<file path="config.mk">
export PLATFORM = ihp-sg13g2
export DESIGN_NAME = msg_frame_serializer
export DESIGN_NICKNAME = d
export VERILOG_FILES = /design/src/rtl/msg_mod_pkg.sv /design/src/rtl/mod_counter.sv /design/src/rtl/msg_frame_serializer.sv
export SDC_FILE = /design/constraint.sdc
export NUM_CORES = 1
export LEC_CHECK = 0
export ABC_CLOCK_PERIOD_IN_PS = 2500
export BUFFER_PORTS_ARGS = -buffer_cell sg13g2_buf_4
export CAP_MARGIN = 5
export CORE_MARGIN = 25
export CORE_UTILIZATION = 46
export DETAILED_ROUTE_END_ITERATION = 6
export MAX_ROUTING_LAYER = Metal4
export PLACE_DENSITY = 0.67
export SETUP_SLACK_MARGIN = 0.2
export SYNTH_ARGS = -nofsm -noshare
export SYNTH_HDL_FRONTEND = slang
export SYNTH_HIERARCHICAL = 1
export SYNTH_SLANG_ARGS = --single-unit
</file>
<file path="constraint.sdc">
create_clock -name clk -period 2.5 [get_ports clk]
set_input_delay 0.375 -clock clk [delete_from_list [all_inputs] [get_ports clk]]
set_output_delay 0.375 -clock clk [all_outputs]
set_load 0.02 [all_outputs]
</file>
<file path="src/rtl/msg_mod_pkg.sv">
// rtl/msg_mod_pkg.sv - state encoding and sizing helpers for the frame serializer
// MSG_PARITY_EN selects whether frames carry a trailing even-parity bit.
package msg_mod_pkg;

    typedef enum logic [1:0] {
        S_IDLE = 2'd0,
        S_SEND = 2'd1,
        S_GAP  = 2'd2
    } state_t;

`ifdef MSG_PARITY_EN
    localparam bit PAR_EN = 1'b1;
`else
    localparam bit PAR_EN = 1'b0;
`endif

    function automatic int clog2(input int value);
        int result;
        result = 0;
        while ((1 << result) < value) result++;
        return result;
    endfunction

    function automatic int frame_w(input int hdr_w, input int msg_w, input bit par);
        return hdr_w + msg_w + (par ? 1 : 0);
    endfunction

endpackage

</file>
<file path="src/rtl/mod_counter.sv">
// rtl/mod_counter.sv - modulo-MOD up counter with enable, sync clear and carry-out
module mod_counter
    import msg_mod_pkg::*;
#(
    parameter int MOD = 4,
    parameter int CW  = (clog2(MOD) < 1) ? 1 : clog2(MOD)
) (
    input  logic          clk,
    input  logic          rst_n,
    input  logic          en,
    input  logic          clr,
    output logic [CW-1:0] count,
    output logic          carry
);

    localparam logic [CW-1:0] LAST = CW'(MOD - 1);

    // Clear wins, so a clearing cycle never reports a terminal count.
    assign carry = en & ~clr & (count == LAST);

    always_ff @(posedge clk or negedge rst_n) begin
        if (!rst_n) begin
            count <= '0;
        end else if (clr || carry) begin
            count <= '0;
        end else if (en) begin
            count <= count + CW'(1);
        end
    end

endmodule

</file>
<file path="src/rtl/msg_frame_serializer.sv">
// rtl/msg_frame_serializer.sv - streams {HDR, msg} MSB-first, SAMPLES_PER_BIT clocks per bit
// MSG_PARITY_EN appends an even-parity bit after the payload.
module msg_frame_serializer
    import msg_mod_pkg::*;
#(
    parameter int                MSG_W           = 5,
    parameter int                HDR_W           = 4,
    parameter logic [HDR_W-1:0]  HDR             = 4'b0101,
    parameter int                SAMPLES_PER_BIT = 1024,
    parameter int                GAP_CYC         = 0,
    localparam int               FRAME_W         = frame_w(HDR_W, MSG_W, PAR_EN),
    localparam int               IDX_W           = clog2(FRAME_W + 1)
) (
    input  logic             clk,
    input  logic             rst_n,
    input  logic             send,
    input  logic [MSG_W-1:0] msg,
    input  logic             abort,
    output logic             ready,
    output logic             msg_bit,
    output logic             valid,
    output logic             bit_strobe,
    output logic [IDX_W-1:0] bit_idx,
    output logic             frame_done
);

    localparam int SCNT_W = (clog2(SAMPLES_PER_BIT) < 1) ? 1 : clog2(SAMPLES_PER_BIT);
    localparam int BCNT_W = (clog2(FRAME_W) < 1) ? 1 : clog2(FRAME_W);

    state_t             state;
    state_t             state_nxt;
    logic [FRAME_W-1:0] shreg;
    logic [FRAME_W-1:0] frame_load;
    logic [SCNT_W-1:0]  samp_cnt;
    logic               samp_carry;
    logic [BCNT_W-1:0]  bit_cnt;
    logic               bit_carry;
    logic               gap_carry;
    logic               load;
    logic               cnt_clr;
    logic               last_sample;

`ifdef MSG_PARITY_EN
    assign frame_load = {HDR, msg, ^msg};
`else
    assign frame_load = {HDR, msg};
`endif

    always_comb begin
        state_nxt   = state;
        load        = 1'b0;
        cnt_clr     = 1'b0;
        last_sample = 1'b0;
        ready       = 1'b0;
        valid       = 1'b0;
        unique case (state)
            S_IDLE: begin
                ready = 1'b1;
                if (send) begin
                    load      = 1'b1;
                    cnt_clr   = 1'b1;
                    state_nxt = S_SEND;
                end
            end
            S_SEND: begin
                valid = 1'b1;
                if (abort) begin
                    cnt_clr   = 1'b1;
                    state_nxt = S_IDLE;
                end else if (bit_carry) begin
                    last_sample = 1'b1;
                    state_nxt   = (GAP_CYC > 0) ? S_GAP : S_IDLE;
                end
            end
            S_GAP: begin
                if (abort) begin
                    cnt_clr   = 1'b1;
                    state_nxt = S_IDLE;
                end else if (gap_carry) begin
                    state_nxt = S_IDLE;
                end
            end
            default: state_nxt = S_IDLE;
        endcase
    end

    always_ff @(posedge clk or negedge rst_n) begin
        if (!rst_n) begin
            state      <= S_IDLE;
            shreg      <= '0;
            frame_done <= 1'b0;
        end else begin
            state      <= state_nxt;
            frame_done <= last_sample;
            if (load) begin
                shreg <= frame_load;
            end else if (cnt_clr) begin
                shreg <= '0;
            end else if (samp_carry) begin
                shreg <= {shreg[FRAME_W-2:0], 1'b0};
            end
        end
    end

    mod_counter #(.MOD(SAMPLES_PER_BIT), .CW(SCNT_W)) u_samp_cnt (
        .clk   (clk),
        .rst_n (rst_n),
        .en    (state == S_SEND),
        .clr   (cnt_clr),
        .count (samp_cnt),
        .carry (samp_carry)
    );

    // Advances once per bit; its carry marks the final sample of the frame.
    mod_counter #(.MOD(FRAME_W), .CW(BCNT_W)) u_bit_cnt (
        .clk   (clk),
        .rst_n (rst_n),
        .en    (samp_carry),
        .clr   (cnt_clr),
        .count (bit_cnt),
        .carry (bit_carry)
    );

    generate
        if (GAP_CYC > 0) begin : g_gap
            localparam int GCNT_W = (clog2(GAP_CYC) < 1) ? 1 : clog2(GAP_CYC);
            logic [GCNT_W-1:0] gap_cnt_unused;

            mod_counter #(.MOD(GAP_CYC), .CW(GCNT_W)) u_gap_cnt (
                .clk   (clk),
                .rst_n (rst_n),
                .en    (state == S_GAP),
                .clr   (cnt_clr),
                .count (gap_cnt_unused),
                .carry (gap_carry)
            );
        end else begin : g_no_gap
            assign gap_carry = 1'b0;
        end
    endgenerate

    assign msg_bit    = valid & shreg[FRAME_W-1];
    assign bit_strobe = (state == S_SEND) && (samp_cnt == '0);
    assign bit_idx    = IDX_W'(bit_cnt);

endmodule

</file>
<file path="ihp-sg13g2_excerpts/config.mk">
# From ihp-sg13g2/config.mk (excerpt)
# The design's config.mk overrides what is set with ?=.
export DONT_USE_CELLS += \
sg13g2_lgcp_1 \
sg13g2_sighold \
sg13g2_slgcp_1 \
sg13g2_dfrbp_2
export CORE_MARGIN ?= 17.5
export PLACE_DENSITY ?= 0.65
export MIN_ROUTING_LAYER    ?= Metal2
export MAX_ROUTING_LAYER    ?= Metal5
</file>
<file path="ihp-sg13g2_excerpts/tech.lef">
# From ihp-sg13g2/lef/sg13g2_tech.lef (excerpt)
LAYER Metal2
  TYPE ROUTING ;
  DIRECTION VERTICAL ;
  PITCH 0.48 ;
  WIDTH 0.20 ;
END Metal2
LAYER Metal3
  TYPE ROUTING ;
  DIRECTION HORIZONTAL ;
  PITCH 0.42 ;
  WIDTH 0.20 ;
END Metal3
LAYER Metal4
  TYPE ROUTING ;
  DIRECTION VERTICAL ;
  PITCH 0.48 ;
  WIDTH 0.20 ;
END Metal4
LAYER Metal5
  TYPE ROUTING ;
  DIRECTION HORIZONTAL ;
  PITCH 0.42 ;
  WIDTH 0.20 ;
END Metal5
# From ihp-sg13g2/lef/sg13g2_stdcell.lef (excerpt)
SITE CoreSite
  CLASS CORE ;
  SIZE 0.48 BY 3.78 ;
END CoreSite
</file>
<file path="ihp-sg13g2_excerpts/setRC.tcl">
# From ihp-sg13g2/setRC.tcl (excerpt)
# kohm/um and pF/um, for estimates until the routed wires are extracted.
set_layer_rc -layer Metal2 -resistance 2.53519E-03 -capacitance 1.69121E-04
set_layer_rc -layer Metal3 -resistance 1.54329E-03 -capacitance 1.82832E-04
set_layer_rc -layer Metal4 -resistance 6.31424E-04 -capacitance 1.66454E-04
set_layer_rc -layer Metal5 -resistance 6.84051E-04 -capacitance 8.57431E-05
set_wire_rc -signal -resistance 2.07259E-03 -capacitance 1.73072E-04
set_wire_rc -clock -resistance 2.48603E-03 -capacitance 1.44812E-04
</file>
<file path="ihp-sg13g2_excerpts/cells.lib">
/* An excerpt, not the whole library; the values are those that the flow read. It holds, for a
   selection of cell families, the type with the most total area after synthesis of the first run.
   Some cells of the worst setup path after synthesis of the first run are included. Some of that
   path's arcs have their delay table, in full. Further tables are examples, with their first few
   index points only. Everything else is left out. */
/* ihp-sg13g2/lib/sg13g2_stdcell_typ_1p20V_25C.lib */
library (sg13g2_stdcell_typ_1p20V_25C) {
  delay_model : table_lookup;
  capacitive_load_unit (1,pf);
  leakage_power_unit : "1pW";
  time_unit : "1ns";
  voltage_unit : "1V";
  input_threshold_pct_fall : 50;
  input_threshold_pct_rise : 50;
  nom_temperature : 25;
  nom_voltage : 1.2;
  output_threshold_pct_fall : 50;
  output_threshold_pct_rise : 50;
  slew_lower_threshold_pct_fall : 20;
  slew_lower_threshold_pct_rise : 20;
  slew_upper_threshold_pct_fall : 80;
  slew_upper_threshold_pct_rise : 80;
  operating_conditions (sg13g2_stdcell_typ_1p20V_25C) {
    process : 1;
    temperature : 25;
    voltage : 1.2;
  }
  lu_table_template (TIMING_DELAY_7x7ds1) {
    variable_1 : input_net_transition;
    variable_2 : total_output_net_capacitance;
  }
  power_lut_template (passive_POWER_7x1ds1) {
    variable_1 : input_transition_time;
  }
  cell (sg13g2_buf_4) {
    area : 14.5152;
    pin (X) {
      direction : "output";
      function : "A";
      timing () {
        related_pin : "A";
        timing_sense : positive_unate;
        timing_type : combinational;
        cell_rise (TIMING_DELAY_7x7ds1) {
          index_1 ("0.0186, 0.0966, 0.174, 0.3294, 0.6408, 1.263, 2.5074");
          index_2 ("0.001, 0.0936, 0.156, 0.2592, 0.432, 0.72, 1.2");
          values ( \
            "0.0708627, 0.146472, 0.190494, 0.262318, 0.382614, 0.582578, 0.915767", \
            "0.112562, 0.189354, 0.233147, 0.305124, 0.425221, 0.625319, 0.958699", \
            "0.142069, 0.221334, 0.264958, 0.336668, 0.456993, 0.657009, 0.989728", \
            "0.186016, 0.270647, 0.313167, 0.384914, 0.504516, 0.704125, 1.03711", \
            "0.250398, 0.343617, 0.387176, 0.458528, 0.576566, 0.774763, 1.10751", \
            "0.343592, 0.452729, 0.497676, 0.567669, 0.685707, 0.882699, 1.21466", \
            "0.476174, 0.609273, 0.659483, 0.731131, 0.84833, 1.04444, 1.3752" \
          );
        }
      }
    }
    pin (A) {
      direction : "input";
      capacitance : 0.00370215;
    }
  }
  cell (sg13g2_dfrbpq_1) {
    area : 48.9888;
    cell_leakage_power : 510.516;
    pin (Q) {
      direction : "output";
      function : "IQ";
    }
    pin (CLK) {
      direction : "input";
      capacitance : 0.00276968;
      internal_power () {
        rise_power (passive_POWER_7x1ds1) {
          index_1 ("0.0186, 0.0966, 0.174");
          values ( \
            "0.0110468, 0.0106605, 0.0106869" \
          );
        }
      }
    }
    pin (D) {
      direction : "input";
      capacitance : 0.00141962;
    }
    pin (RESET_B) {
      direction : "input";
      capacitance : 0.00508666;
    }
    ff (IQ,IQN) {
      clear : "RESET_B'";
      clocked_on : "CLK";
      next_state : "D";
    }
  }
  cell (sg13g2_mux2_1) {
    area : 18.144;
    cell_leakage_power : 246.339;
    pin (X) {
      direction : "output";
      function : "(!S*A0)+(S*A1)";
    }
    pin (A0) {
      direction : "input";
      capacitance : 0.00278055;
    }
    pin (A1) {
      direction : "input";
      capacitance : 0.00288461;
    }
    pin (S) {
      direction : "input";
      capacitance : 0.00505031;
    }
  }
  cell (sg13g2_nand2_1) {
    area : 7.2576;
    cell_leakage_power : 81.2456;
    pin (Y) {
      direction : "output";
      function : "!(A*B)";
    }
    pin (A) {
      direction : "input";
      capacitance : 0.00288593;
    }
    pin (B) {
      direction : "input";
      capacitance : 0.00297812;
    }
  }
  cell (sg13g2_nand4_1) {
    area : 10.8864;
    pin (Y) {
      direction : "output";
      function : "!(A*B*C*D)";
      timing () {
        related_pin : "C";
        timing_sense : negative_unate;
        timing_type : combinational;
        cell_fall (TIMING_DELAY_7x7ds1) {
          index_1 ("0.0186, 0.0966, 0.174, 0.3294, 0.6408, 1.263, 2.5074");
          index_2 ("0.001, 0.0234, 0.039, 0.0648, 0.108, 0.18, 0.3");
          values ( \
            "0.0791897, 0.257114, 0.379621, 0.581898, 0.920276, 1.48483, 2.42468", \
            "0.10484, 0.287102, 0.410026, 0.612881, 0.951772, 1.51633, 2.45636", \
            "0.122763, 0.31317, 0.436788, 0.639716, 0.978718, 1.5433, 2.48382", \
            "0.149237, 0.359991, 0.487556, 0.692292, 1.03187, 1.59691, 2.53813", \
            "0.184844, 0.43981, 0.57861, 0.793643, 1.13878, 1.70466, 2.64554", \
            "0.231357, 0.56474, 0.728882, 0.968928, 1.3381, 1.91894, 2.86522", \
            "0.305536, 0.750595, 0.96008, 1.24848, 1.67121, 2.30329, 3.28792" \
          );
        }
      }
    }
    pin (A) {
      direction : "input";
      capacitance : 0.00287103;
    }
    pin (B) {
      direction : "input";
      capacitance : 0.00301034;
    }
    pin (C) {
      direction : "input";
      capacitance : 0.00302907;
    }
    pin (D) {
      direction : "input";
      capacitance : 0.00299934;
    }
  }
  cell (sg13g2_nor2_1) {
    area : 7.2576;
    cell_leakage_power : 82.9235;
    pin (Y) {
      direction : "output";
      function : "!(A+B)";
    }
    pin (A) {
      direction : "input";
      capacitance : 0.00304068;
    }
    pin (B) {
      direction : "input";
      capacitance : 0.00291906;
    }
  }
}
</file>
## Word level (Yosys, flattened, before mapping)

Index checks and enable logic that the tools add are counted.

| operators by class | value |
|---|---|
| add/sub/neg operators | 2 |
| bitwise gates (word level) | 6 |
| mux-type cells | 21 |
| reduce and logical (&&, ||, !) cells | 10 |
| shift-type cells | 0 |
| order comparisons | 0 |
| equal/unequal tests | 7 |
| divide/modulo/power cells | 0 |
| multiply operators | 0 |

Operators by type and width:

| kind | number |
|---|---|
| two-way mux 9 bit | 3 |
| two-way mux 10 bit | 2 |
| adder 10 x 1 -> 10 bit (second input constant) | 1 |
| == test 10 bit (second input constant) | 1 |
| zero test 10 bit | 1 |
| two-way mux 1 bit | 8 |
| two-way mux 2 bit | 4 |
| two-way mux 4 bit | 2 |
| case mux 2 bit (3 select lines) | 1 |
| bitwise AND 1 bit | 5 |
| adder 4 x 1 -> 4 bit (second input constant) | 1 |
| == test 4 bit (second input constant) | 1 |
| != test 2 bit (second input constant) | 2 |
| nonzero test 2 bit | 2 |
| != test 3 x 2 -> 1 bit (second input constant) | 1 |
| AND reduction 3 bit | 1 |
| nonzero test 3 bit | 1 |
| == test 2 x 1 -> 1 bit (second input constant) | 1 |
| == test 2 bit (second input constant) | 1 |
| zero test 2 bit | 1 |
| logical OR 1 bit | 2 |
| case mux 1 bit (2 select lines) | 1 |
| OR reduction 2 bit | 1 |
| logical AND 1 bit | 1 |
| NOT 1 bit | 1 |

| storage, ports and cells | value |
|---|---|
| logic and storage cells | 51 |
| output and inout port bits | 9 |
| bits of input ports | 9 |
| flip-flop bits (word level) | 26 |
| latch bits | 0 |
| memory bits (writable) | 0 |
| memories | 0 |
| memory bits (read-only) | 0 |

## Logic depth before layout (Yosys ltp)

Gate-level depths: netlist of the first run.

| logic depth | value |
|---|---|
| word-level depth | 11 |
| mapped depth | 7 |
| depth with buffers taken out | 7 |

## Cells and area by module

The synthesis of the first run kept the hierarchy.

Modules (own cells, without submodules):

| module | sequential area each (µm²) | cells an instance | instances | area an instance (µm²) |
|---|---|---|---|---|
| msg_frame_serializer | 538.9 | 58 | 1 | 994.1 |
| mod_counter (u_samp_cnt) | 489.9 | 50 | 1 | 914.5 |
| mod_counter (u_bit_cnt) | 196.0 | 25 | 1 | 399.2 |

## Least setup slack after synthesis of the first run

No wires, ideal clock.

| path | value |
|---|---|
| path kind | register to register |
| start | register state[0] |
| end | register shreg[7] |
| cell stages (with the launch flop) | 8 |
| path buffers | 1 |
| arrival time | 1.353 ns |
| setup slack | 1.027 ns |
| clock period less this slack | 1.473 ns |
| data required time | 2.380 ns |
| setup time | 0.120 ns |
| cells stage by stage | dfrbpq_1 nand4_1 nor3_2 and3_1 buf_4 mux2_1 o21ai_1 nand2_1 |

| on the way | value |
|---|---|
| cells in the longest elaborated chain, start to end | 7 |
| elaborated cells on any way between the ends | 12 |
| those cells by class | 2 x eq/ne; 4 x mux; 3 x bitwise; 3 x reduce/logical |

RTL lines:

| item | RTL line | text |
|---|---|---|
| from (decl) | msg_frame_serializer.sv:30 | `state_t state;` |
| from (signal assigned) | msg_frame_serializer.sv:93 | `state <= state_nxt;` |
| == test 2 bit or == test 2 x 1 -> 1 bit (tied branches) | msg_frame_serializer.sv:56, msg_frame_serializer.sv:108 |  |
| OR reduction 2 bit (no line) | -- |  |
| case mux 1 bit (2 select lines) | msg_frame_serializer.sv:56 | `unique case (state)` |
| NOT 1 bit | mod_counter.sv:19 | `assign carry = en & ~clr & (count == LAST);` |
| bitwise AND 1 bit * (2 in series) | mod_counter.sv:19 |  |
| net samp_carry | msg_frame_serializer.sv:35 | `logic samp_carry;` |
| nonzero test 3 bit (no line) * | -- |  |
| to (signal assigned) | msg_frame_serializer.sv:96 | `shreg <= frame_load;` |
| to (signal assigned) | msg_frame_serializer.sv:100 | `shreg <= {shreg[FRAME_W-2:0], 1'b0};` |
| to (decl) | msg_frame_serializer.sv:32 | `logic [FRAME_W-1:0] shreg;` |

Mark *: on every way through the listed nets, which the timed path passes. The rest lies on a longest branch.
A chain may end at the register's enable or synchronous reset.

## Worst setup path after layout of the first run

| path | value |
|---|---|
| start | register u_samp_cnt.count[0] |
| end | register frame_done |

| on the way | value |
|---|---|
| cells in the longest elaborated chain, start to end | 7 |

RTL lines:

| item | RTL line | text |
|---|---|---|
| from (decl) | mod_counter.sv:12 | `output logic [CW-1:0] count,` |
| from (signal assigned) | mod_counter.sv:27 | `count <= count + CW'(1);` |
| == test 10 bit | mod_counter.sv:19 |  |
| bitwise AND 1 bit | mod_counter.sv:19 |  |
| net samp_carry | msg_frame_serializer.sv:35 |  |
| bitwise AND 1 bit (2 in series) | mod_counter.sv:19 |  |
| net bit_carry | msg_frame_serializer.sv:37 | `logic bit_carry;` |
| two-way mux 1 bit | msg_frame_serializer.sv:70 | `end else if (bit_carry) begin` |
| two-way mux 1 bit | msg_frame_serializer.sv:67 | `if (abort) begin` |
| two-way mux 1 bit | msg_frame_serializer.sv:56 |  |
| net last_sample | msg_frame_serializer.sv:41 | `logic last_sample;` |
| to (signal assigned) | msg_frame_serializer.sv:94 | `frame_done <= last_sample;` |
| to (decl) | msg_frame_serializer.sv:24 | `output logic frame_done` |

The timed path passes the listed nets, and every way through them passes these cells.

## The excerpt's cells in the synthesized netlist of the first run

Cells by type:

| library cell | number | total area (µm²) |
|---|---|---|
| dfrbpq_1 | 25 | 1,224.7 |
| mux2_1 | 6 | 108.9 |
| nand2_1 | 13 | 94.3 |
| nor2_1 | 12 | 87.1 |
| nand4_1 | 4 | 43.5 |
| buf_4 | 1 | 14.5 |
| other types (22) | 72 | 734.7 |
| total | 133 | 2,307.8 |

## Worst setup path after synthesis of the first run, arc by arc

No wires, ideal clock.

| launch | value |
|---|---|
| path kind | register to register |
| launch clock arrival | 0.0000 ns |

Arc by arc:

| library cell | pins | edge in and out | slew at the input (ns) | fanout | load (pF) | cell delay (ns) | output arrival (ns) |
|---|---|---|---|---|---|---|---|
| dfrbpq_1 | CLK -> Q | rise -> rise | 0.0000 | 10 | 0.0505 | 0.2879 | 0.2879 |
| nand4_1 | C -> Y | rise -> fall | 0.2118 | 4 | 0.0152 | 0.2534 | 0.5413 |
| nor3_2 | B -> Y | fall -> rise | 0.2104 | 2 | 0.0076 | 0.1412 | 0.6825 |
| and3_1 | B -> X | rise -> rise | 0.1085 | 8 | 0.0260 | 0.2170 | 0.8995 |
| buf_4 | A -> X | rise -> rise | 0.1197 | 10 | 0.0332 | 0.1483 | 1.0478 |
| mux2_1 | S -> X | rise -> fall | 0.0532 | 2 | 0.0061 | 0.1683 | 1.2162 |
| o21ai_1 | A2 -> Y | fall -> rise | 0.0440 | 1 | 0.0031 | 0.0830 | 1.2992 |
| nand2_1 | B -> Y | rise -> fall | 0.0710 | 1 | 0.0014 | 0.0535 | 1.3527 |

| end of the path | value |
|---|---|
| arrival time | 1.3527 ns |
| data required time | 2.3797 ns |
| setup slack | 1.0270 ns |

==> results of run 1 <==
==> registers in the layout, indices dropped and copies added, names as in the netlist <==
signal,cells
u_samp_cnt/count,10
shreg,9
u_bit_cnt/count,4
frame_done,1
state,1
==> routing by layer <==
layer / vias to the layer above / routed length, µm / part of all wire, % / global-route usage (%)
Metal3: 8 / 1580 / 42 / 5.74
Metal5: - / 0 / 0 / -
Metal1: 540 / - / - / -
Metal2: 445 / 2110 / 57 / 10.6
Metal4: 0 / 36 / 0.97 / 0
==> cells in the mapped netlist, types with 2 or more instances <==
cell	n	share of area, %
a21o_1	5	2.8
a21oi_1	5	2.0
a22oi_1	4	1.9
and2_1	2	0.79
and3_1	2	1.1
dfrbpq_1	25	53
inv_1	9	2.1
mux2_1	6	4.7
nand2_1	13	4.1
nand2b_1	9	3.5
nand3_1	3	1.2
nand3b_1	2	1.1
nand4_1	4	1.9
nor2_1	12	3.8
nor2b_1	5	2.0
nor3_1	5	2.0
nor3_2	2	1.4
nor4_1	2	0.94
o21ai_1	5	2.0
xnor2_1	2	1.3
xor2_1	4	2.5
==> cells in the final DEF (no fill, tap or decap), drive strengths merged <==
master	synthesis	final
buf	2	32
dfrbpq	25	25
nand2	13	13
nor2	13	13
inv	9	12
nand2b	9	9
mux2	7	7
nor3	7	7
nor2b	5	5
a21o	5	5
o21ai	5	5
a21oi	5	5
a22oi	4	4
nand4	4	4
xor2	4	4
nand3	3	3
and2	2	2
nor4	2	2
and3	2	2
xnor2	2	2
nand3b	2	2
and4	2	2
or2	1	1
==> worst min-delay path, cell delays in order (launching register included) <==
cell and delay, ns:
dfrbpq_1 0.19, nand2_1 0.04, a21oi_1 0.05
==> power by group <==
| part | switching (mW) | internal (mW) |
|---|---|---|
| registers | 0.0138 | 0.577 |
| clock network | 0.0867 | 0.0775 |
| logic | 0.0483 | 0.0439 |
| total | 0.149 | 0.698 |
==> final cells by class <==
type,count,area [µm²]
Multi-Input combinational cell,97,1010
Timing Repair Buffer,27,319
Clock buffer,5,72.6
Inverter,9,49.0
Fill cell,281,2070
Sequential cell,25,1220
Clock inverter,3,16.3
==> cells by family after synthesis <==
group                     count (synthesis)  synth area share [%]
AOI/OAI and AO/OA                        19                  8.56
and+or+nand+nor                          65                  25.9
muxes                                     7                  5.58
DFF                                      25                  53.1
xor gates and xnor gates                  6                  3.77
buffers and inverters                    11                  3.07
==> final timing paths <==
| check | start | cells past startpoint | endpoint |
|---|---|---|---|
| setup / recovery | u_samp_cnt/count[0]$_DFFE_PN0P_ | 8 | frame_done$_DFF_PN0_ |
| hold / removal | shreg[7]$_DFFE_PN0P_ | 2 | shreg[8]$_DFFE_PN0P_ |
| setup reg to reg | u_samp_cnt/count[0]$_DFFE_PN0P_ | 8 | frame_done$_DFF_PN0_ |
| min in group asynchronous | rst_n | 1 | u_samp_cnt/count[7]$_DFFE_PN0P_ |
| max in group asynchronous | rst_n | 3 | u_samp_cnt/count[6]$_DFFE_PN0P_ |
| hold reg to reg | shreg[7]$_DFFE_PN0P_ | 2 | shreg[8]$_DFFE_PN0P_ |
==> through the flow <==
stage,std cells,power (mW),worst slack [ns]
2_1_floorplan,133,0.649,1.03
3_5_place_dp,158,0.691,0.918
5_1_grt,166,0.878,0.712
6_report,166,0.847,0.918
4_1_cts,166,0.851,0.898
3_3_place_gp,158,0.690,0.938
==> flow_metrics.tcl, run 1 <==
set metrics [dict create \
    status "finished clean" \
    ant_nets 0 \
    gp_congestion 0.600 \
    period_share_pct 63.3 \
    vdd_drop_max_mv 2.56 \
    clkSinkCount 25 \
    grt_pass1_wl_mm 6.25 \
    wl_mm 3.73 \
    portBuffers 17 \
    ios 18 \
    yosys_warnings 5 \
    postCtsSetupRepairBufs 0 \
    grt_usage_pct 5.47 \
    cp_cell_sequence "nand4_1 > nor3_2 > and3_1 > buf_1 > nand2b_1 > nor3_1 > inv_1 > nor3_1" \
    root_buffer "buf_4" \
    critical_path.most_common_cell "nor3_1" \
    fp.dieH_um 121 \
    finalHoldViolations 0 \
    vias 993 \
    min_period_ns 1.58 \
    antenna_found_initial 0 \
    dieArea_mm2 0.0146 \
    ys_ff_latch 25 \
    path_class "reg2reg" \
    ys_seq_area_share_pct 53.1 \
    ctsHoldBuffers 0 \
    fin_util_pct 56.5 \
    cp_slowest_cell "nand4_1" \
    rows 18 \
    maxCapViolations 0 \
    startpoint_type "register" \
    n_tap_cell 0 \
    relSlewSlack_pct 90.0 \
    drv_fanout 0 \
    leakagePower_nw 139 \
    final_area_mm2 0.00269 \
    numCtsBuffers 5 \
    finClkSkew_ns 0.00268 \
    placed_area_mm2 0.00261 \
    drtIter0Drc 76 \
    drv_slew 0 \
    fmax_mhz 632 \
    cp.required_ns 2.55 \
    grt_overflow 0 \
    cp_max_fo 6 \
    synth_ff_type "dfrbpq_1" \
    viasPerCell 5.98 \
    drc 0 \
    grt_max_degree 9 \
    insertion_delay_ns 0.19 \
    htreeDepth 2 \
    drive_above_1_share_pct 16.3 \
    nets 174 \
    dp_hpwl_mm 2.93 \
    clk_pin_slew_ns 0.05 \
    synth_area_mm2 0.00231 \
    clockBufferDepth 2 \
    synth_cell_types 28 \
    avgSynthCellArea_um2 17.4 \
    syn_inst 133 \
    grt_pass1_vias 1016 \
    power_per_cell_area_mw_per_mm2 314 \
    finalSetupViolCount 0 \
    whs_ns 0.310 \
    rrSetupSlack_ns 0.92 \
    core-area_mm2 0.00477 \
    area_growth_pct 16.7 \
    routedWlPerCell_um 22.4 \
    synth_nets 142 \
    diodes 0 \
    end_kind "register" \
    die_w_um 121 \
    cts_tree "done" \
    initial_core_util_pct 48.4 \
    hold_path.class "reg2reg" \
    worstMarginPinSlew_ns 0.251 \
    cts_resized 0 \
    crit_buf_inv 2 \
    tns_ns 0 \
    rsz0062_at_grt "no" \
    path_delay_family "simple AND/OR/NAND/NOR gates" \
    critical_path_arrival_ns 1.63 \
    cpPeakStageDelay_ns 0.26 \
    firstDrtPassIters 4 \
]
Note: power is estimated with default switching activity, not from simulation.
==> run 2: changes to the inputs <==
--- a/config.mk
+++ b/config.mk
@@ -5,14 +5,14 @@
 export SDC_FILE = /design/constraint.sdc
 export NUM_CORES = 1
 export LEC_CHECK = 0
-export ABC_CLOCK_PERIOD_IN_PS = 2500
+export ABC_CLOCK_PERIOD_IN_PS = 1400
 export BUFFER_PORTS_ARGS = -buffer_cell sg13g2_buf_4
 export CAP_MARGIN = 5
 export CORE_MARGIN = 25
 export CORE_UTILIZATION = 46
 export DETAILED_ROUTE_END_ITERATION = 6
 export MAX_ROUTING_LAYER = Metal4
-export PLACE_DENSITY = 0.67
+export PLACE_DENSITY = 0.7
 export SETUP_SLACK_MARGIN = 0.2
 export SYNTH_ARGS = -nofsm -noshare
 export SYNTH_HDL_FRONTEND = slang
==> constraint.sdc (replaced) <==
create_clock -name clk -period 1.4 [get_ports clk]
set_input_delay 0.21 -clock clk [delete_from_list [all_inputs] [get_ports clk]]
set_output_delay 0.21 -clock clk [all_outputs]
set_load 0.02 [all_outputs]
==> flow_metrics.tcl, run 2 (synthesized netlist as in run 1, its figures left out) <==
set metrics [dict create \
    status "finished clean" \
    core-area_mm2 0.00477 \
    area_growth_pct 25.6 \
    finalSetupViolCount 0 \
    wl_mm 4.40 \
    largest_register "u_samp_cnt/count" \
    initial_core_util_pct 48.4 \
    hold_path.class "in2reg" \
    antenna_found_initial 0 \
    cp.required_ns 1.48 \
    p_comb_share_pct 11.9 \
    mostFrequentLayoutCells "24 x buf_4, 18 x dfrbpq_1, 17 x buf_1" \
    r2r-start "u_samp_cnt/count[4]$_DFFE_PN0P_" \
    end_kind "register" \
    tns_ns 0 \
    p_switching_mw 0.279 \
    vias 1069 \
    whs_ns 0.158 \
    rows 18 \
    hold_path_startpoint "abort" \
    ios 18 \
    root_buffer "buf_4" \
    largest_reg_flops 10 \
    diodes 0 \
    drv_slew 0 \
    firstDrtPassIters 4 \
    grt_usage_pct 6.24 \
    setup_ws_ns 0.159 \
    n_tap_cell 0 \
    clkSinkCount 25 \
    nets 188 \
    worstMarginPinSlew_ns 0.272 \
    startpoint_type "register" \
    path_class "reg2reg" \
    clk_pin_slew_ns 0.04 \
    drc 0 \
    switching_share_pct 18.1 \
    cts_tree "done" \
    gp_congestion 0.612 \
    maxCapViolations 0 \
    clockPowerShare_pct 19.3 \
    vdd_drop_max_mv 4.06 \
    ant_nets 0 \
    p_int_mw 1.26 \
    seq_power_share_pct 68.7 \
    cp_max_fo 6 \
    finalHoldViolations 0 \
    critPathLaunch "u_samp_cnt/count[4]$_DFFE_PN0P_" \
    period_share_pct 88.7 \
    critical_path_arrival_ns 1.32 \
    rrSetupSlack_ns 0.16 \
    finClkSkew_ns 0.00541 \
    relSlewSlack_pct 89.1 \
    dieArea_mm2 0.0146 \
    grt_overflow 0 \
    portBuffers 17 \
    htreeDepth 2 \
    fin_util_pct 60.8 \
    dp_hpwl_mm 3.17 \
    min_period_ns 1.24 \
    grt_pass1_wl_mm 7.02 \
    power_per_cell_area_mw_per_mm2 531 \
    drive_above_1_share_pct 26.7 \
    insertion_delay_ns 0.20 \
    grt_max_degree 9 \
    drtIter0Drc 79 \
    reg_top3 "u_samp_cnt/count (10), shreg (9), u_bit_cnt/count (4)" \
    routedWlPerCell_um 24.5 \
    fmax_mhz 806 \
    place_ws_ns 0.0661 \
    die_w_um 121 \
    leakagePower_nw 132 \
    clockBufferDepth 2 \
    drv_fanout 0 \
    final_common_cell "buf_4" \
    rsz0062_at_grt "yes" \
    viasPerCell 5.94 \
    numCtsBuffers 5 \
    fp.dieH_um 121 \
    grt_pass1_vias 1077 \
]
[run 2: cell types whose count changed in the layout (fill, tap and decap cells not counted), moves of 2 or more]
cell	delta
buf_1	+7
buf_2	+3
buf_4	+2
buf_8	+2
dfrbpq_1	-7
dfrbpq_2	+7
nor3_1	-2
nor3_2	+2
[run 2: final cells by class]
class,instances,area [µm²]
Multi-Input combinational cell,97,1050
Inverter,9,50.8
Clock buffer,5,72.6
Timing Repair Buffer,41,474
Fill cell,255,1870
Sequential cell,25,1240
Clock inverter,3,16.3
[run 2: per-layer routing]
metal	share of wire, %	GRT usage, %	routed length (µm)	vias to the layer above
Metal1	-	-	-	569
Metal2	59	12.3	2590	480
Metal3	39	6.34	1710	20
Metal4	2.4	0.0986	105	0
Metal5	0	-	0	-
[run 2: path summary, 6_finish.rpt]
kind / endpoint / cells after the start
max: state[0]$_DFFE_PN0P_ / 8
min: frame_done$_DFF_PN0_ / 2
max reg2reg: state[0]$_DFFE_PN0P_ / 8
min reg2reg: shreg[8]$_DFFE_PN0P_ / 2
max in group asynchronous: shreg[7]$_DFFE_PN0P_ / 2
min in group asynchronous: u_bit_cnt/count[1]$_DFFE_PN0P_ / 1
[run 2: power groups by stage]
| stage | logic [mW] | clock network (mW) | registers, mW |
|---|---|---|---|
| finish | 0.184 | 0.298 | 1.06 |
| global route | 0.203 | 0.336 | 1.06 |
| CTS | 0.182 | 0.306 | 1.06 |
| detailed placement | 0.172 | 0 | 1.07 |
| global placement | 0.166 | 0 | 1.07 |
| floorplan | 0.0933 | 0 | 1.07 |
[run 2: metrics by stage]
stage	cell area, µm²	power (mW)	cells
final	2900	1.54	180
after global routing	2900	1.60	180
after CTS	2870	1.55	180
after detailed placement	2650	1.24	164
after global placement	2650	1.23	164
after floorplan	2320	1.16	133
[run 2: timing repair]
item | in CTS | in global routing
setup buffers | 8 | 0
gates resized for setup | 15 | 6
cloned | 0 | 0
hold buffers | 0 | 0
setup endpoints to repair | 13 | 21
pin swaps | 4 | 13
[run 2: worst max-delay path, stage by stage (launching register included)]
cell and delay [ns]:
dfrbpq_2 0.22, nand4_1 0.17, nor3_2 0.13, and3_2 0.19, buf_8 0.09, nand2b_1 0.08
nor3_2 0.09, nor3_1 0.06, or2_1 0.10
